[src/rtl/ctrl_pipe_if.sv]
// Signal bundle between the ID stage and the pipeline control block: decoded controls in,
// stage registers, hazard and forwarding selects out.
interface ctrl_pipe_if;
  logic       reg_write_i;
  logic [2:0] alu_op_i;
  logic       alu_src_i;
  logic       alu_data1_i;
  logic       mem_write_i;
  logic       mem_read_i;
  logic       men_to_reg_i;
  logic [1:0] branch_jump_i;
  logic [4:0] rs1_i;
  logic [4:0] rs2_i;
  logic [4:0] rd_i;
  logic       branch_taken_i;

  logic       stall_o;
  logic       flush_o;

  logic       ex_reg_write_o;
  logic [2:0] ex_alu_op_o;
  logic       ex_alu_src_o;
  logic       ex_alu_data1_o;
  logic       ex_mem_write_o;
  logic       ex_mem_read_o;
  logic       ex_men_to_reg_o;
  logic [1:0] ex_branch_jump_o;
  logic [4:0] ex_rs1_o;
  logic [4:0] ex_rs2_o;
  logic [4:0] ex_rd_o;

  logic       mem_reg_write_o;
  logic       mem_mem_write_o;
  logic       mem_mem_read_o;
  logic       mem_men_to_reg_o;
  logic [4:0] mem_rd_o;

  logic       wb_reg_write_o;
  logic       wb_men_to_reg_o;
  logic [4:0] wb_rd_o;

  logic [1:0] forward_a_o;
  logic [1:0] forward_b_o;

  modport master (
    output reg_write_i, alu_op_i, alu_src_i, alu_data1_i, mem_write_i, mem_read_i,
           men_to_reg_i, branch_jump_i, rs1_i, rs2_i, rd_i, branch_taken_i,
    input  stall_o, flush_o,
           ex_reg_write_o, ex_alu_op_o, ex_alu_src_o, ex_alu_data1_o, ex_mem_write_o,
           ex_mem_read_o, ex_men_to_reg_o, ex_branch_jump_o, ex_rs1_o, ex_rs2_o, ex_rd_o,
           mem_reg_write_o, mem_mem_write_o, mem_mem_read_o, mem_men_to_reg_o, mem_rd_o,
           wb_reg_write_o, wb_men_to_reg_o, wb_rd_o,
           forward_a_o, forward_b_o
  );

  modport slave (
    input  reg_write_i, alu_op_i, alu_src_i, alu_data1_i, mem_write_i, mem_read_i,
           men_to_reg_i, branch_jump_i, rs1_i, rs2_i, rd_i, branch_taken_i,
    output stall_o, flush_o,
           ex_reg_write_o, ex_alu_op_o, ex_alu_src_o, ex_alu_data1_o, ex_mem_write_o,
           ex_mem_read_o, ex_men_to_reg_o, ex_branch_jump_o, ex_rs1_o, ex_rs2_o, ex_rd_o,
           mem_reg_write_o, mem_mem_write_o, mem_mem_read_o, mem_men_to_reg_o, mem_rd_o,
           wb_reg_write_o, wb_men_to_reg_o, wb_rd_o,
           forward_a_o, forward_b_o
  );
endinterface

[src/rtl/ctrl_pipe.sv]
// Pipeline control: ID/EX, EX/MEM, MEM/WB control registers, load-use stall,
// branch redirect flush and EX operand forwarding selects.
module ctrl_pipe (
  input  logic        clk_i,
  input  logic        rst_i,
  ctrl_pipe_if.slave  bus
);

  typedef struct packed {
    logic       reg_write;
    logic [2:0] alu_op;
    logic       alu_src;
    logic       alu_data1;
    logic       mem_write;
    logic       mem_read;
    logic       men_to_reg;
    logic [1:0] branch_jump;
    logic [4:0] rs1;
    logic [4:0] rs2;
    logic [4:0] rd;
  } ex_stage_t;

  typedef struct packed {
    logic       reg_write;
    logic       mem_write;
    logic       mem_read;
    logic       men_to_reg;
    logic [4:0] rd;
  } mem_stage_t;

  typedef struct packed {
    logic       reg_write;
    logic       men_to_reg;
    logic [4:0] rd;
  } wb_stage_t;

  ex_stage_t  id_bundle;
  ex_stage_t  ex_q;
  mem_stage_t mem_q;
  wb_stage_t  wb_q;

  logic load_use;
  logic redirect;

  // MEM result is newer than WB, so it wins when both match.
  function automatic logic [1:0] fwd_sel(input logic [4:0] src,
                                         input mem_stage_t m,
                                         input wb_stage_t w);
    logic [1:0] sel;
    sel = 2'b00;
    if (m.reg_write && (m.rd != 5'd0) && (m.rd == src))
      sel = 2'b10;
    else if (w.reg_write && (w.rd != 5'd0) && (w.rd == src))
      sel = 2'b01;
    return sel;
  endfunction

  always_comb begin
    id_bundle             = '0;
    id_bundle.reg_write   = bus.reg_write_i;
    id_bundle.alu_op      = bus.alu_op_i;
    id_bundle.alu_src     = bus.alu_src_i;
    id_bundle.alu_data1   = bus.alu_data1_i;
    id_bundle.mem_write   = bus.mem_write_i;
    id_bundle.mem_read    = bus.mem_read_i;
    id_bundle.men_to_reg  = bus.men_to_reg_i;
    id_bundle.branch_jump = bus.branch_jump_i;
    id_bundle.rs1         = bus.rs1_i;
    id_bundle.rs2         = bus.rs2_i;
    id_bundle.rd          = bus.rd_i;
  end

  always_comb begin
    load_use = ex_q.mem_read && (ex_q.rd != 5'd0) &&
               ((ex_q.rd == bus.rs1_i) || (ex_q.rd == bus.rs2_i));
    redirect = bus.branch_taken_i && (ex_q.branch_jump != 2'b00);
  end

  always_ff @(posedge clk_i) begin
    if (rst_i) begin
      ex_q  <= '0;
      mem_q <= '0;
      wb_q  <= '0;
    end else begin
      ex_q             <= (redirect || load_use) ? '0 : id_bundle;
      mem_q.reg_write  <= ex_q.reg_write;
      mem_q.mem_write  <= ex_q.mem_write;
      mem_q.mem_read   <= ex_q.mem_read;
      mem_q.men_to_reg <= ex_q.men_to_reg;
      mem_q.rd         <= ex_q.rd;
      wb_q.reg_write   <= mem_q.reg_write;
      wb_q.men_to_reg  <= mem_q.men_to_reg;
      wb_q.rd          <= mem_q.rd;
    end
  end

  // A taken redirect squashes the ID instruction, so its hazard must not stall.
  assign bus.flush_o = redirect;
  assign bus.stall_o = load_use && !redirect;

  assign bus.forward_a_o = fwd_sel(ex_q.rs1, mem_q, wb_q);
  assign bus.forward_b_o = fwd_sel(ex_q.rs2, mem_q, wb_q);

  assign bus.ex_reg_write_o   = ex_q.reg_write;
  assign bus.ex_alu_op_o      = ex_q.alu_op;
  assign bus.ex_alu_src_o     = ex_q.alu_src;
  assign bus.ex_alu_data1_o   = ex_q.alu_data1;
  assign bus.ex_mem_write_o   = ex_q.mem_write;
  assign bus.ex_mem_read_o    = ex_q.mem_read;
  assign bus.ex_men_to_reg_o  = ex_q.men_to_reg;
  assign bus.ex_branch_jump_o = ex_q.branch_jump;
  assign bus.ex_rs1_o         = ex_q.rs1;
  assign bus.ex_rs2_o         = ex_q.rs2;
  assign bus.ex_rd_o          = ex_q.rd;

  assign bus.mem_reg_write_o  = mem_q.reg_write;
  assign bus.mem_mem_write_o  = mem_q.mem_write;
  assign bus.mem_mem_read_o   = mem_q.mem_read;
  assign bus.mem_men_to_reg_o = mem_q.men_to_reg;
  assign bus.mem_rd_o         = mem_q.rd;

  assign bus.wb_reg_write_o   = wb_q.reg_write;
  assign bus.wb_men_to_reg_o  = wb_q.men_to_reg;
  assign bus.wb_rd_o          = wb_q.rd;

endmodule

[src/flat_wrapper.sv]
// flat-port wrapper written by rule: the top's interface ports become plain ports
module ctrl_pipe_flat 
  (clk_i, rst_i, bus_reg_write_i, bus_alu_op_i, bus_alu_src_i, bus_alu_data1_i, bus_mem_write_i, bus_mem_read_i, bus_men_to_reg_i, bus_branch_jump_i, bus_rs1_i, bus_rs2_i, bus_rd_i, bus_branch_taken_i, bus_stall_o, bus_flush_o, bus_ex_reg_write_o, bus_ex_alu_op_o, bus_ex_alu_src_o, bus_ex_alu_data1_o, bus_ex_mem_write_o, bus_ex_mem_read_o, bus_ex_men_to_reg_o, bus_ex_branch_jump_o, bus_ex_rs1_o, bus_ex_rs2_o, bus_ex_rd_o, bus_mem_reg_write_o, bus_mem_mem_write_o, bus_mem_mem_read_o, bus_mem_men_to_reg_o, bus_mem_rd_o, bus_wb_reg_write_o, bus_wb_men_to_reg_o, bus_wb_rd_o, bus_forward_a_o, bus_forward_b_o);
  ctrl_pipe_if bus_i ();
  input  logic clk_i;
  input  logic rst_i;
  input wire logic [$bits(bus_i.reg_write_i)-1:0] bus_reg_write_i;
  input wire logic [$bits(bus_i.alu_op_i)-1:0] bus_alu_op_i;
  input wire logic [$bits(bus_i.alu_src_i)-1:0] bus_alu_src_i;
  input wire logic [$bits(bus_i.alu_data1_i)-1:0] bus_alu_data1_i;
  input wire logic [$bits(bus_i.mem_write_i)-1:0] bus_mem_write_i;
  input wire logic [$bits(bus_i.mem_read_i)-1:0] bus_mem_read_i;
  input wire logic [$bits(bus_i.men_to_reg_i)-1:0] bus_men_to_reg_i;
  input wire logic [$bits(bus_i.branch_jump_i)-1:0] bus_branch_jump_i;
  input wire logic [$bits(bus_i.rs1_i)-1:0] bus_rs1_i;
  input wire logic [$bits(bus_i.rs2_i)-1:0] bus_rs2_i;
  input wire logic [$bits(bus_i.rd_i)-1:0] bus_rd_i;
  input wire logic [$bits(bus_i.branch_taken_i)-1:0] bus_branch_taken_i;
  output wire logic [$bits(bus_i.stall_o)-1:0] bus_stall_o;
  output wire logic [$bits(bus_i.flush_o)-1:0] bus_flush_o;
  output wire logic [$bits(bus_i.ex_reg_write_o)-1:0] bus_ex_reg_write_o;
  output wire logic [$bits(bus_i.ex_alu_op_o)-1:0] bus_ex_alu_op_o;
  output wire logic [$bits(bus_i.ex_alu_src_o)-1:0] bus_ex_alu_src_o;
  output wire logic [$bits(bus_i.ex_alu_data1_o)-1:0] bus_ex_alu_data1_o;
  output wire logic [$bits(bus_i.ex_mem_write_o)-1:0] bus_ex_mem_write_o;
  output wire logic [$bits(bus_i.ex_mem_read_o)-1:0] bus_ex_mem_read_o;
  output wire logic [$bits(bus_i.ex_men_to_reg_o)-1:0] bus_ex_men_to_reg_o;
  output wire logic [$bits(bus_i.ex_branch_jump_o)-1:0] bus_ex_branch_jump_o;
  output wire logic [$bits(bus_i.ex_rs1_o)-1:0] bus_ex_rs1_o;
  output wire logic [$bits(bus_i.ex_rs2_o)-1:0] bus_ex_rs2_o;
  output wire logic [$bits(bus_i.ex_rd_o)-1:0] bus_ex_rd_o;
  output wire logic [$bits(bus_i.mem_reg_write_o)-1:0] bus_mem_reg_write_o;
  output wire logic [$bits(bus_i.mem_mem_write_o)-1:0] bus_mem_mem_write_o;
  output wire logic [$bits(bus_i.mem_mem_read_o)-1:0] bus_mem_mem_read_o;
  output wire logic [$bits(bus_i.mem_men_to_reg_o)-1:0] bus_mem_men_to_reg_o;
  output wire logic [$bits(bus_i.mem_rd_o)-1:0] bus_mem_rd_o;
  output wire logic [$bits(bus_i.wb_reg_write_o)-1:0] bus_wb_reg_write_o;
  output wire logic [$bits(bus_i.wb_men_to_reg_o)-1:0] bus_wb_men_to_reg_o;
  output wire logic [$bits(bus_i.wb_rd_o)-1:0] bus_wb_rd_o;
  output wire logic [$bits(bus_i.forward_a_o)-1:0] bus_forward_a_o;
  output wire logic [$bits(bus_i.forward_b_o)-1:0] bus_forward_b_o;
  assign bus_i.reg_write_i = bus_reg_write_i;
  assign bus_i.alu_op_i = bus_alu_op_i;
  assign bus_i.alu_src_i = bus_alu_src_i;
  assign bus_i.alu_data1_i = bus_alu_data1_i;
  assign bus_i.mem_write_i = bus_mem_write_i;
  assign bus_i.mem_read_i = bus_mem_read_i;
  assign bus_i.men_to_reg_i = bus_men_to_reg_i;
  assign bus_i.branch_jump_i = bus_branch_jump_i;
  assign bus_i.rs1_i = bus_rs1_i;
  assign bus_i.rs2_i = bus_rs2_i;
  assign bus_i.rd_i = bus_rd_i;
  assign bus_i.branch_taken_i = bus_branch_taken_i;
  assign bus_stall_o = bus_i.stall_o;
  assign bus_flush_o = bus_i.flush_o;
  assign bus_ex_reg_write_o = bus_i.ex_reg_write_o;
  assign bus_ex_alu_op_o = bus_i.ex_alu_op_o;
  assign bus_ex_alu_src_o = bus_i.ex_alu_src_o;
  assign bus_ex_alu_data1_o = bus_i.ex_alu_data1_o;
  assign bus_ex_mem_write_o = bus_i.ex_mem_write_o;
  assign bus_ex_mem_read_o = bus_i.ex_mem_read_o;
  assign bus_ex_men_to_reg_o = bus_i.ex_men_to_reg_o;
  assign bus_ex_branch_jump_o = bus_i.ex_branch_jump_o;
  assign bus_ex_rs1_o = bus_i.ex_rs1_o;
  assign bus_ex_rs2_o = bus_i.ex_rs2_o;
  assign bus_ex_rd_o = bus_i.ex_rd_o;
  assign bus_mem_reg_write_o = bus_i.mem_reg_write_o;
  assign bus_mem_mem_write_o = bus_i.mem_mem_write_o;
  assign bus_mem_mem_read_o = bus_i.mem_mem_read_o;
  assign bus_mem_men_to_reg_o = bus_i.mem_men_to_reg_o;
  assign bus_mem_rd_o = bus_i.mem_rd_o;
  assign bus_wb_reg_write_o = bus_i.wb_reg_write_o;
  assign bus_wb_men_to_reg_o = bus_i.wb_men_to_reg_o;
  assign bus_wb_rd_o = bus_i.wb_rd_o;
  assign bus_forward_a_o = bus_i.forward_a_o;
  assign bus_forward_b_o = bus_i.forward_b_o;
  ctrl_pipe u_core (.clk_i(clk_i), .rst_i(rst_i), .bus(bus_i));
endmodule
[config.mk]
export PLATFORM = ihp-sg13g2
export DESIGN_NAME = ctrl_pipe_flat
export DESIGN_NICKNAME = d
export VERILOG_FILES = /design/src/rtl/ctrl_pipe_if.sv /design/src/rtl/ctrl_pipe.sv /design/src/flat_wrapper.sv
export SDC_FILE = /design/constraint.sdc
export NUM_CORES = 1
export LEC_CHECK = 0
export BUFFER_PORTS_ARGS = -buffer_cell sg13g2_buf_2
export CELL_PAD_IN_SITES_DETAIL_PLACEMENT = 0
export CELL_PAD_IN_SITES_GLOBAL_PLACEMENT = 2
export CORE_MARGIN = 20
export CORE_UTILIZATION = 29
export DETAILED_ROUTE_END_ITERATION = 16
export PLACE_DENSITY_LB_ADDON = 0.1
export SETUP_SLACK_MARGIN = 0.4
export SLEW_MARGIN = 20
export SYNTH_ARGS = -nofsm -noshare
export SYNTH_HDL_FRONTEND = slang
export SYNTH_SLANG_ARGS = --single-unit
[constraint.sdc]
create_clock -name clk_i -period 1.17 [get_ports clk_i]
set_clock_uncertainty 0.2 [all_clocks]
set_input_delay 0.2925 -clock clk_i [delete_from_list [all_inputs] [get_ports clk_i]]
set_output_delay 0.2925 -clock clk_i [all_outputs]
set_load 0.02 [all_outputs]
# Yosys cells after proc, flatten, opt, wreduce, memory -nomap -nowiden
# Cells that the tools add are included.
[totals]
input_bits = 29
word_cells = 47
output_inout_bits = 48
regBits = 42
[classes]
reduce_logical = 18
n_eq_ne = 6
muxes = 4
[ops]
columns = ["op", "n"]
rows = [
  ["== test 5 bit", 6],
  ["nonzero test 5 bit", 3],
  ["logical AND 1 bit", 10],
  ["two-way mux 2 bit", 2],
  ["logical OR 1 bit", 2],
  ["two-way mux 1 bit", 2],
  ["nonzero test 2 bit", 1],
  ["OR reduction 2 bit", 1],
  ["zero test 1 bit", 1],
]

# Longest topological paths before layout
# Gate-level depths: netlist of the first run.
[logic_depth]
word_depth = 5
depth_mapped = 7
mapped_depth_nobuf = 5

# Worst setup path after synthesis of the first run
# No wires, ideal clock.
[synth_path]
kind = "register to output"
from = "register u_core.mem_q, in the netlist u_core.bus.mem_rd_o[0]"
to = "output bus_forward_b_o[0]"
slack_ns = -0.412
t_arrival_ns = 1.090
n_path_buf = 0
path_stages_with_launch = 5
required_time_ns = 0.677
path_cell_list = "dfrbpq_1 > xnor2_1 > nand3_1 > nor4_1 > nor4_1"
[synth_via]
elab_chain_cells = 4
elab_cells_between_ends = 5
classes_between = "eq/ne: 1; mux: 1; reduce/logical: 3"
[synth_lines]
columns = ["item", "line", "rtl"]
rows = [
  ["start, declared", "ctrl_pipe.sv:39", "mem_stage_t mem_q;"],
  ["nonzero test 5 bit", "ctrl_pipe.sv:51", "if (m.reg_write && (m.rd != 5'd0) && (m.rd == src))"],
  ["logical AND 1 bit", "ctrl_pipe.sv:51", ""],
  ["logical AND 1 bit *", "ctrl_pipe.sv:51", ""],
  ["two-way mux 2 bit *", "ctrl_pipe.sv:51", ""],
  ["end, declared", "flat_wrapper.sv:41", "output wire logic [$bits(bus_i.forward_b_o)-1:0] bus_forward_b_o;"],
]
# Mark *: on every way between the ends. The rest lies on a longest branch, timed or not.

# Final worst setup path of the first run
[layout_path]
from = "register u_core.mem_q, in the netlist u_core.bus.mem_rd_o[1]"
to = "output bus_forward_a_o[0]"
[layout_via]
elab_chain_cells = 4
elab_cells_between_ends = 5
classes_between = "eq/ne: 1; mux: 1; reduce/logical: 3"
[layout_lines]
columns = ["item", "line", "rtl"]
rows = [
  ["nonzero test 5 bit", "ctrl_pipe.sv:51", ""],
  ["logical AND 1 bit", "ctrl_pipe.sv:51", ""],
  ["logical AND 1 bit *", "ctrl_pipe.sv:51", ""],
  ["two-way mux 2 bit *", "ctrl_pipe.sv:51", ""],
  ["end, declared", "flat_wrapper.sv:40", "output wire logic [$bits(bus_i.forward_a_o)-1:0] bus_forward_a_o;"],
]
# Marks and branches as above.

==> results of run 1 <==
-- kinds of logic (layout without fill, tap and decap cells) --
| group | count (synthesis) | after routing | synth area share (%) |
|---|---|---|---|
| other | 1 | 42 | 0.211 |
| XOR/XNOR | 30 | 30 | 12.7 |
| flip-flops | 42 | 42 | 59.8 |
| buffers and inverters | 31 | 192 | 7.86 |
| AO/OA/AOI/OAI | 5 | 5 | 1.37 |
| AND/OR/NAND/NOR | 61 | 61 | 18.0 |
-- path summary, 6_finish.rpt --
path,to,cells after the start,slack [ps]
worst min register to register,u_core.bus.mem_reg_write_o,1,90
worst max register to register,u_core.bus.ex_rs1_o[1],9,-230
worst max-delay path,bus_forward_a_o[0],6,-530
worst min-delay path,u_core.bus.ex_rd_o[4],3,8
-- placed cells by master, fill, tap and decap left out, types with 6 or more instances in the layout --
cell	count
xnor2_1	6
buf_1	29
inv_1	32
buf_2	52
buf_16	21
nor2_2	27
tiehi	42
xor2_1	24
buf_4	10
dfrbpq_2	36
dfrbpq_1	6
nor2b_1	15
buf_8	48
-- sequential cells by signal, summed over array words and instances, names as in the netlist, 2 cells and up --
register / cells
u_core.bus.ex_rd_o: 5
u_core.bus.ex_rs1_o: 5
u_core.bus.wb_rd_o: 5
u_core.bus.ex_branch_jump_o: 2
u_core.bus.ex_alu_op_o: 3
u_core.bus.ex_rs2_o: 5
u_core.bus.mem_rd_o: 5
-- repair_timing --
item | CTS | global route
setup endpoints to repair | 83 | 78
hold endpoints to repair | 7 | 14
setup buffers | 3 | 12
gates resized for setup | 107 | 36
pin swaps | 8 | 8
-- power breakdown --
group | total, uW | internal, uW | switching (uW)
registers | 2080 | 2040 | 43.2
logic | 626 | 403 | 223
clock network | 634 | 307 | 326
-- stage by stage --
stage               cell area (um2)  setup TNS (ps)  std cells  total power (uW)
floorplan                      3910           -2440        211              2310
finish                         6700           -8050        372              3340
global placement               4940           -7800        341              2460
CTS                            6230           -6760        360              3300
detailed placement             4940           -7950        341              2460
global route                   6700          -11750        372              3480
-- area by class of cell --
cell class / instances / area [um2] / share of cell area [%]
clock buffers: 10 / 138 / 2.06
clock inverters: 6 / 32.7 / 0.487
inverters: 26 / 142 / 2.11
multi-input cells: 96 / 1190 / 17.7
flip-flops and latches: 42 / 2120 / 31.7
tie cells: 42 / 305 / 4.55
repair buffers: 150 / 2770 / 41.4
-- per-layer routing --
layer   vias up  share of wire (%)  track usage (%)
Metal2      606                 61             13.5
Metal3        4                 39             7.39
Metal4        0               0.18                0
Metal1      915                  -                -
Metal5        -                  0                0
-- critical path, cell delays in order (launching register included) --
cell and delay, ps:
dfrbpq_2 200, or4_1 210, o21ai_1 160, buf_2 120, nor4_2 50, nor4_2 110, buf_2 140
==> metrics.txt, run 1 <==
antenna violations before repair=0; pwr/cell area=499 nW/um2; vias in the first global route=1694; CTS buffer count=9; Core Area=11500 um2; clock tree buffer depth=2; WL Metal4=15 um; status=finished, violations left; failing checks=setup timing; Tap Cells=0; Core Util, Final=58.4%; Post-synth top cells=dfrbpq_1, inv_1, xor2_1; port buffer count=76; max-cap violations=0; CP Max Fanout=2; critical path launch point type=flop; routed length per placed instance=22.5 um; Leakage=0.380 uW; worst-skew pair later-pin latency=230 ps; max_slew headroom=92.5%; VDD IR max=3.64 mV; Filler cells=606; most common cell in the netlist=dfrbpq_1; Slew Viols, Final=0; DR WL Metal3=3.27 mm; crit path launch=u_core.bus.mem_rd_o[1]; Crit Path Category=flop to output pin; Total Wirelength=8.37 mm; Seq cells post-synth=42; top-area cell type share of the netlist area=59.8%; pin count of the biggest net entering global routing=9; pre-CTS WS=-275 ps; min Tclk post-route=1700 ps; critical path arrival=1210 ps; Tightest Hold Check Type=input port to flop; average cell area after synthesis=20.2 um2; share of layout cells above drive strength 1=54.6%; grt total ovfl=0; area delta synth->final=94.9%; max-fanout violation count=0; Metal2 WL=5.09 mm; DRC Markers=0; Post-Synthesis Cells=170; RSZ-0062 raised after global routing=true; Setup Viol. Count Final=35; clk root buf=buf_4; Final period util=146%; Diodes inserted=0; gpl congestion=0.503; synthesized area=3440 um2; hold slack=7.83 ps; Hold Vio Cnt, Final=0; IO Count=77; DRT iter0 DRCs=45; Area contributors post-synth=dfrbpq_1, xor2_1, nor2_2; cell taking the most area after synthesis=dfrbpq_1; CP required=680 ps; first-pass GRT wire length=11.6 mm; std cell rows=28; worst setup slack after layout=-532 ps; DRT antenna net count=0; Chip Height=149 um; Clock transition at path regs=50 ps; ys flop type=dfrbpq_1; Pre-Repair DR Iteration Count=3; CTS Sinks=42; CTS tree=done; actual slew at the worst max-slew pin=189 ps; Setup crit end kind=output pin; Vias=1525; Initial Util=29.9%; Fmax=0.587 GHz; post-DP HPWL=6.16 mm; Die X=149 um; Final Net Count=396; Tot GR Track Use=5.02%; sequential cell area fraction in the yosys report=59.8%; die area=22200 um2; routed vias/inst=4.10; R2R Path Start=u_core.bus.ex_rd_o[2]; hold wc startpoint=bus_rd_i[4]; Yosys cell types=18; Yosys warnings=1; H-tree depth=3
No activity file was read; power rests on OpenSTA's default activity.
==> inputs of run 2 (changes only) <==
--- a/config.mk
+++ b/config.mk
@@ -13,3 +13,3 @@
 export DETAILED_ROUTE_END_ITERATION = 16
-export PLACE_DENSITY_LB_ADDON = 0.1
+export PLACE_DENSITY_LB_ADDON = 0.3
 export SETUP_SLACK_MARGIN = 0.4
==> constraint.sdc (replaced) <==
create_clock -name clk_i -period 1.17 [get_ports clk_i]
set_clock_uncertainty 0.2 [all_clocks]
set_input_delay 0.234 -clock clk_i [delete_from_list [all_inputs] [get_ports clk_i]]
set_output_delay 0.234 -clock clk_i [all_outputs]
set_load 0.02 [all_outputs]
==> run 2 against run 1 <==
Net effect: the run ends with hold timing, setup timing unresolved; total power is 0.99% lower; maximum frequency increased by 6.5%; sequential share of layout area grew 0.85 points; die area is the same; wire length down 5.0%; first-iteration DRC count is 16% higher; core utilization is 1.6 points lower; sequential power barely moved; sequential cell count unchanged; worst setup slack improved by 100 ps; worst hold slack got worse by 60 ps; critical path type unchanged; critical endpoint is now bus_forward_b_o[0].
==> metrics.txt, run 2 (synthesis gave the netlist of run 1 again) <==
failing checks=hold timing, setup timing; pin count of the biggest net entering global routing=9; status=finished, violations left; Filler cells=612; worst-skew pair later-pin latency=230 ps; CP Max Fanout=2; CP top delay family=simple AND/OR/NAND/NOR gates; critical path arrival=1170 ps; most frequent cells in the layout=buf_8, buf_2, tiehi; Vias=1502; area delta synth->final=89.4%; Initial Util=29.9%; pwr/cell area=508 nW/um2; Setup Viol. Count Final=31; crit-path cells=or4_1 > o21ai_1 > nor4_2 > nor4_2 > buf_2; max-cap violations=0; critical path launch point type=flop; RSZ-0062 raised after global routing=true; post-DP HPWL=6.01 mm; Slew Viols, Final=0; first-pass GRT wire length=11.4 mm; port buffer count=76; VDD IR max=4.48 mV; vias in the first global route=1650; clk root buf=buf_4; commonest non-fill, non-tap cell in the layout=buf_8; max-fanout violation count=0; Post-Place Cell Area=4960 um2; Hold Vio Cnt, Final=16; Chip Height=149 um; gpl congestion=0.498; Tightest Hold Check Type=input port to flop; Final period util=137%; routed length per placed instance=21.5 um; actual slew at the worst max-slew pin=197 ps; die area=22200 um2; Diodes inserted=0; final instance area=6510 um2; max_slew headroom=92.2%; Crit Path Category=flop to output pin; slowest stage delay, CP=200 ps; CTS tree=done; grt total ovfl=0; CP required=740 ps; min Tclk post-route=1600 ps; FF-to-FF setup slack=-270 ps; std cell rows=28; DRC Markers=0; worst setup slack after layout=-429 ps; CP Buf/Inv Count=1; antenna violations before repair=0; Core Area=11500 um2; Total Wirelength=7.95 mm; Fmax=0.625 GHz; Clock transition at path regs=50 ps; post-route total power=3310 uW; IO Count=77; routed vias/inst=4.06; Tot GR Track Use=4.86%; placed insts=342; clock tree buffer depth=2; H-tree depth=3; Top cell by count, worst path=nor4_2; hold slack=-52.4 ps; DRT iter0 DRCs=52; Die X=149 um; Pre-Repair DR Iteration Count=4; Leakage=0.386 uW; slowest stage cell, crit path=dfrbpq_2; non-filler instance count after layout=370; CTS buffer count=9; Final Net Count=394; Setup crit end kind=output pin; DRT antenna net count=0; Tap Cells=0; share of layout cells above drive strength 1=51.1%; Core Util, Final=56.7%; CTS Sinks=42
[run 2: changes by cell type in the layout (fill, tap and decap cells not counted), moves of 2 or more]
cell      change
buf_1         +9
dfrbpq_2      -2
dfrbpq_1      +2
buf_16        -4
buf_2         -7
[run 2: layer usage]
| metal | GRT usage [%] | wire [um] | vias up | share of wire (%) |
|---|---|---|---|---|
| Metal1 | - | - | 909 | - |
| Metal2 | 13.6 | 4920 | 584 | 62 |
| Metal3 | 6.72 | 2950 | 9 | 37 |
| Metal4 | 0 | 73 | 0 | 0.92 |
| Metal5 | 0 | 0 | - | 0 |
[run 2: metrics by stage]
| stage | setup TNS, ps | setup WS, ps | hold slack (ps) |
|---|---|---|---|
| floorplan | -1080 | -144 | 118 |
| CTS | -8370 | -407 | -66.0 |
| detailed placement | -5420 | -200 | 62.3 |
| global route | -10460 | -508 | -76.7 |
| global placement | -5270 | -203 | 59.7 |
| finish | -8460 | -429 | -52.4 |
[run 2: what timing repair did]
item                       4_1_cts  5_1_grt
resized for setup               95       19
hold endpoints to repair        16       16
pin swaps                       13        7
setup buffers                    7        5
setup endpoints to repair       77       79
[run 2: path summary, 6_finish.rpt]
check / startpoint / end / depth (start not counted)
hold / removal: bus_rd_i[4] / u_core.bus.ex_rd_o[4] / 3
hold reg to reg: u_core.bus.mem_men_to_reg_o / u_core.bus.wb_men_to_reg_o / 1
setup reg to reg: u_core.bus.ex_rd_o[2] / u_core.bus.ex_rs2_o[4] / 10
setup / recovery: u_core.bus.mem_rd_o[3] / bus_forward_b_o[0] / 5
[run 2: power breakdown]
group | switching (uW) | internal [uW] | total (uW)
Clock | 333 | 307 | 641
Combinational | 212 | 372 | 585
Sequential | 45.4 | 2040 | 2090
[run 2: final cells by class]
type	count	area, um2	share of cell area, %
timing repair buffer	148	2590	39.8
sequential	42	2120	32.5
multi-input combinational	96	1180	18.2
tie	42	305	4.68
inverter	26	142	2.17
clock buffer	10	138	2.12
clock inverter	6	32.7	0.501
[run 2: worst register-to-register path, delay by kind of cell, from the launching register on]
kind            cells  stage delay (ps)
compound gates      2              170
buf+inv             6              500
flops               1              200
simple gates        2              250
==> inputs of run 3 (changes only) <==
- CORE_MARGIN: 20 -> unset
- CTS_CLUSTER_SIZE: unset -> 8
==> run 3 against run 2 <==
Net effect: the run still ends with hold timing, setup timing unresolved; global-route usage rose by 0.43 points; clock power down 2%; final cell count grew 1.1%; register-to-register slack improved by 30 ps; critical path depth increased by 1; die area fell by 6.6%; worst setup slack worse by 7.0 ps; critical endpoint unchanged; largest cell class unchanged; highest routed layer unchanged.
==> metrics.txt, run 3 (synthesis gave the netlist of run 1 again) <==
combinational share of power=18.0%; WHS Path Cells=3; Post-Place Cell Area=4890 um2; Chip Height=144 um; RSZ-0062 raised after global routing=true; DR WL Metal3=2.91 mm; Core Area=11500 um2; Fmax=0.623 GHz; Metal2 WL=5.06 mm; H-tree depth=3; max-cap violations=0; CP Max Fanout=3; clock tree buffer depth=2; DRC Markers=0; failing checks=hold timing, setup timing; share of power burned in registers=62.9%; critical path launch point type=flop; Die X=144 um; routed length per placed instance=21.3 um; CTS Sinks=42; Net Sw Power=592 uW; Leakage=0.383 uW; pwr/cell area=507 nW/um2; first-pass GRT wire length=11.5 mm; max-fanout violation count=0; max_slew headroom=92.4%; post-route total power=3320 uW; Pre-Repair DR Iteration Count=4; grt total ovfl=0; non-filler instance count after layout=374; VDD IR max=5.57 mV; area delta synth->final=90.1%; actual slew at the worst max-slew pin=190 ps; final instance area=6540 um2; Slew Viols, Final=0; DRT iter0 DRCs=67; Tot GR Track Use=5.28%; share of layout cells above drive strength 1=54.3%; Filler cells=614; port buffer count=76; clock power share=19.0%; Final period util=137%; worst setup slack after layout=-436 ps; Hold Vio Cnt, Final=17; gpl congestion=0.493; area taken by flip-flops and latches=2130 um2; std cell rows=28; Setup crit end kind=output pin; Crit Path Category=flop to output pin; Total Wirelength=7.98 mm; Worst Reg-to-Reg Cells=9; min Tclk post-route=1610 ps; routed vias/inst=4.03; Clock transition at path regs=50 ps; Setup Viol. Count Final=32; area of the multi-input gates=1180 um2; commonest non-fill, non-tap cell in the layout=buf_8; die area=20700 um2; CP required=740 ps; hold slack=-50.3 ps; CTS tree=done; clk root buf=buf_4; antenna violations before repair=0; placed insts=340; Vias=1509; critical path arrival=1170 ps; status=finished, violations left; Sw Share=17.9%; Tap Cells=0; Int Pwr=2720 uW; post-DP HPWL=5.83 mm; WL Metal4=11 um; Initial Util=29.9%; vias in the first global route=1651; DRT antenna net count=0; IO Count=77; pin count of the biggest net entering global routing=9; Final Net Count=399; worst-skew pair later-pin latency=230 ps; Tightest Hold Check Type=input port to flop; pre-CTS WS=-198 ps; CTS buffer count=9; Diodes inserted=0; most frequent cells in the layout=buf_8, buf_2, tiehi
[run 3: area by class of cell]
cell class | count | share of cell area (%)
inverters | 26 | 2.16
repair buffers | 153 | 40.0
clock inverters | 6 | 0.500
flip-flops and latches | 42 | 32.6
tie cells | 42 | 4.66
multi-input cells | 96 | 18.1
clock buffers | 9 | 2.00
[run 3: worst paths after layout]
kind	start	end	slack [ps]
setup / recovery	u_core.bus.mem_rd_o[4]	bus_forward_b_o[0]	-440
hold / removal	bus_rd_i[4]	u_core.bus.ex_rd_o[4]	-50
setup reg to reg	u_core.bus.ex_rd_o[2]	u_core.bus.ex_alu_op_o[1]	-240
hold reg to reg	u_core.bus.mem_men_to_reg_o	u_core.bus.wb_men_to_reg_o	100
[run 3: repair_timing]
action                     4_1_cts  5_1_grt
setup buffers                   11        8
setup endpoints to repair       76       76
gates resized for setup        105       27
pin swaps                       13        6
hold endpoints to repair        17       18
[run 3: worst max-delay path, stage by stage, from the launching register on]
cell and delay (ps):
dfrbpq_2 200, or4_1 190, o21ai_1 130, buf_2 120
nor4_2 50, nor4_2 110, buf_2 140
[run 3: through the flow]
step           hold WS (ps)  setup TNS, ps  utilization [%]
2_1_floorplan           118          -1080                -
3_3_place_gp           60.1          -5400             42.6
3_5_place_dp           63.4          -5520             42.6
4_1_cts               -62.3          -5800             54.0
5_1_grt               -72.8          -9920             56.9
6_report              -50.3          -7790             56.9
[run 3: power groups by stage]
| stage | clock network, uW | registers (uW) | logic (uW) |
|---|---|---|---|
| 6_report | 631 | 2090 | 598 |
| 5_1_grt | 725 | 2090 | 639 |
| 4_1_cts | 662 | 2080 | 539 |
| 3_5_place_dp | 0 | 2090 | 362 |
| 3_3_place_gp | 0 | 2090 | 361 |
| 2_1_floorplan | 0 | 2130 | 177 |
[run 3: routing by layer]
metal   up-vias  track usage (%)  share of wire, %
Metal1      912                -                 -
Metal2      593             14.8                63
Metal3        4             7.22                36
Metal4        0                0              0.14
Metal5        -                0                 0
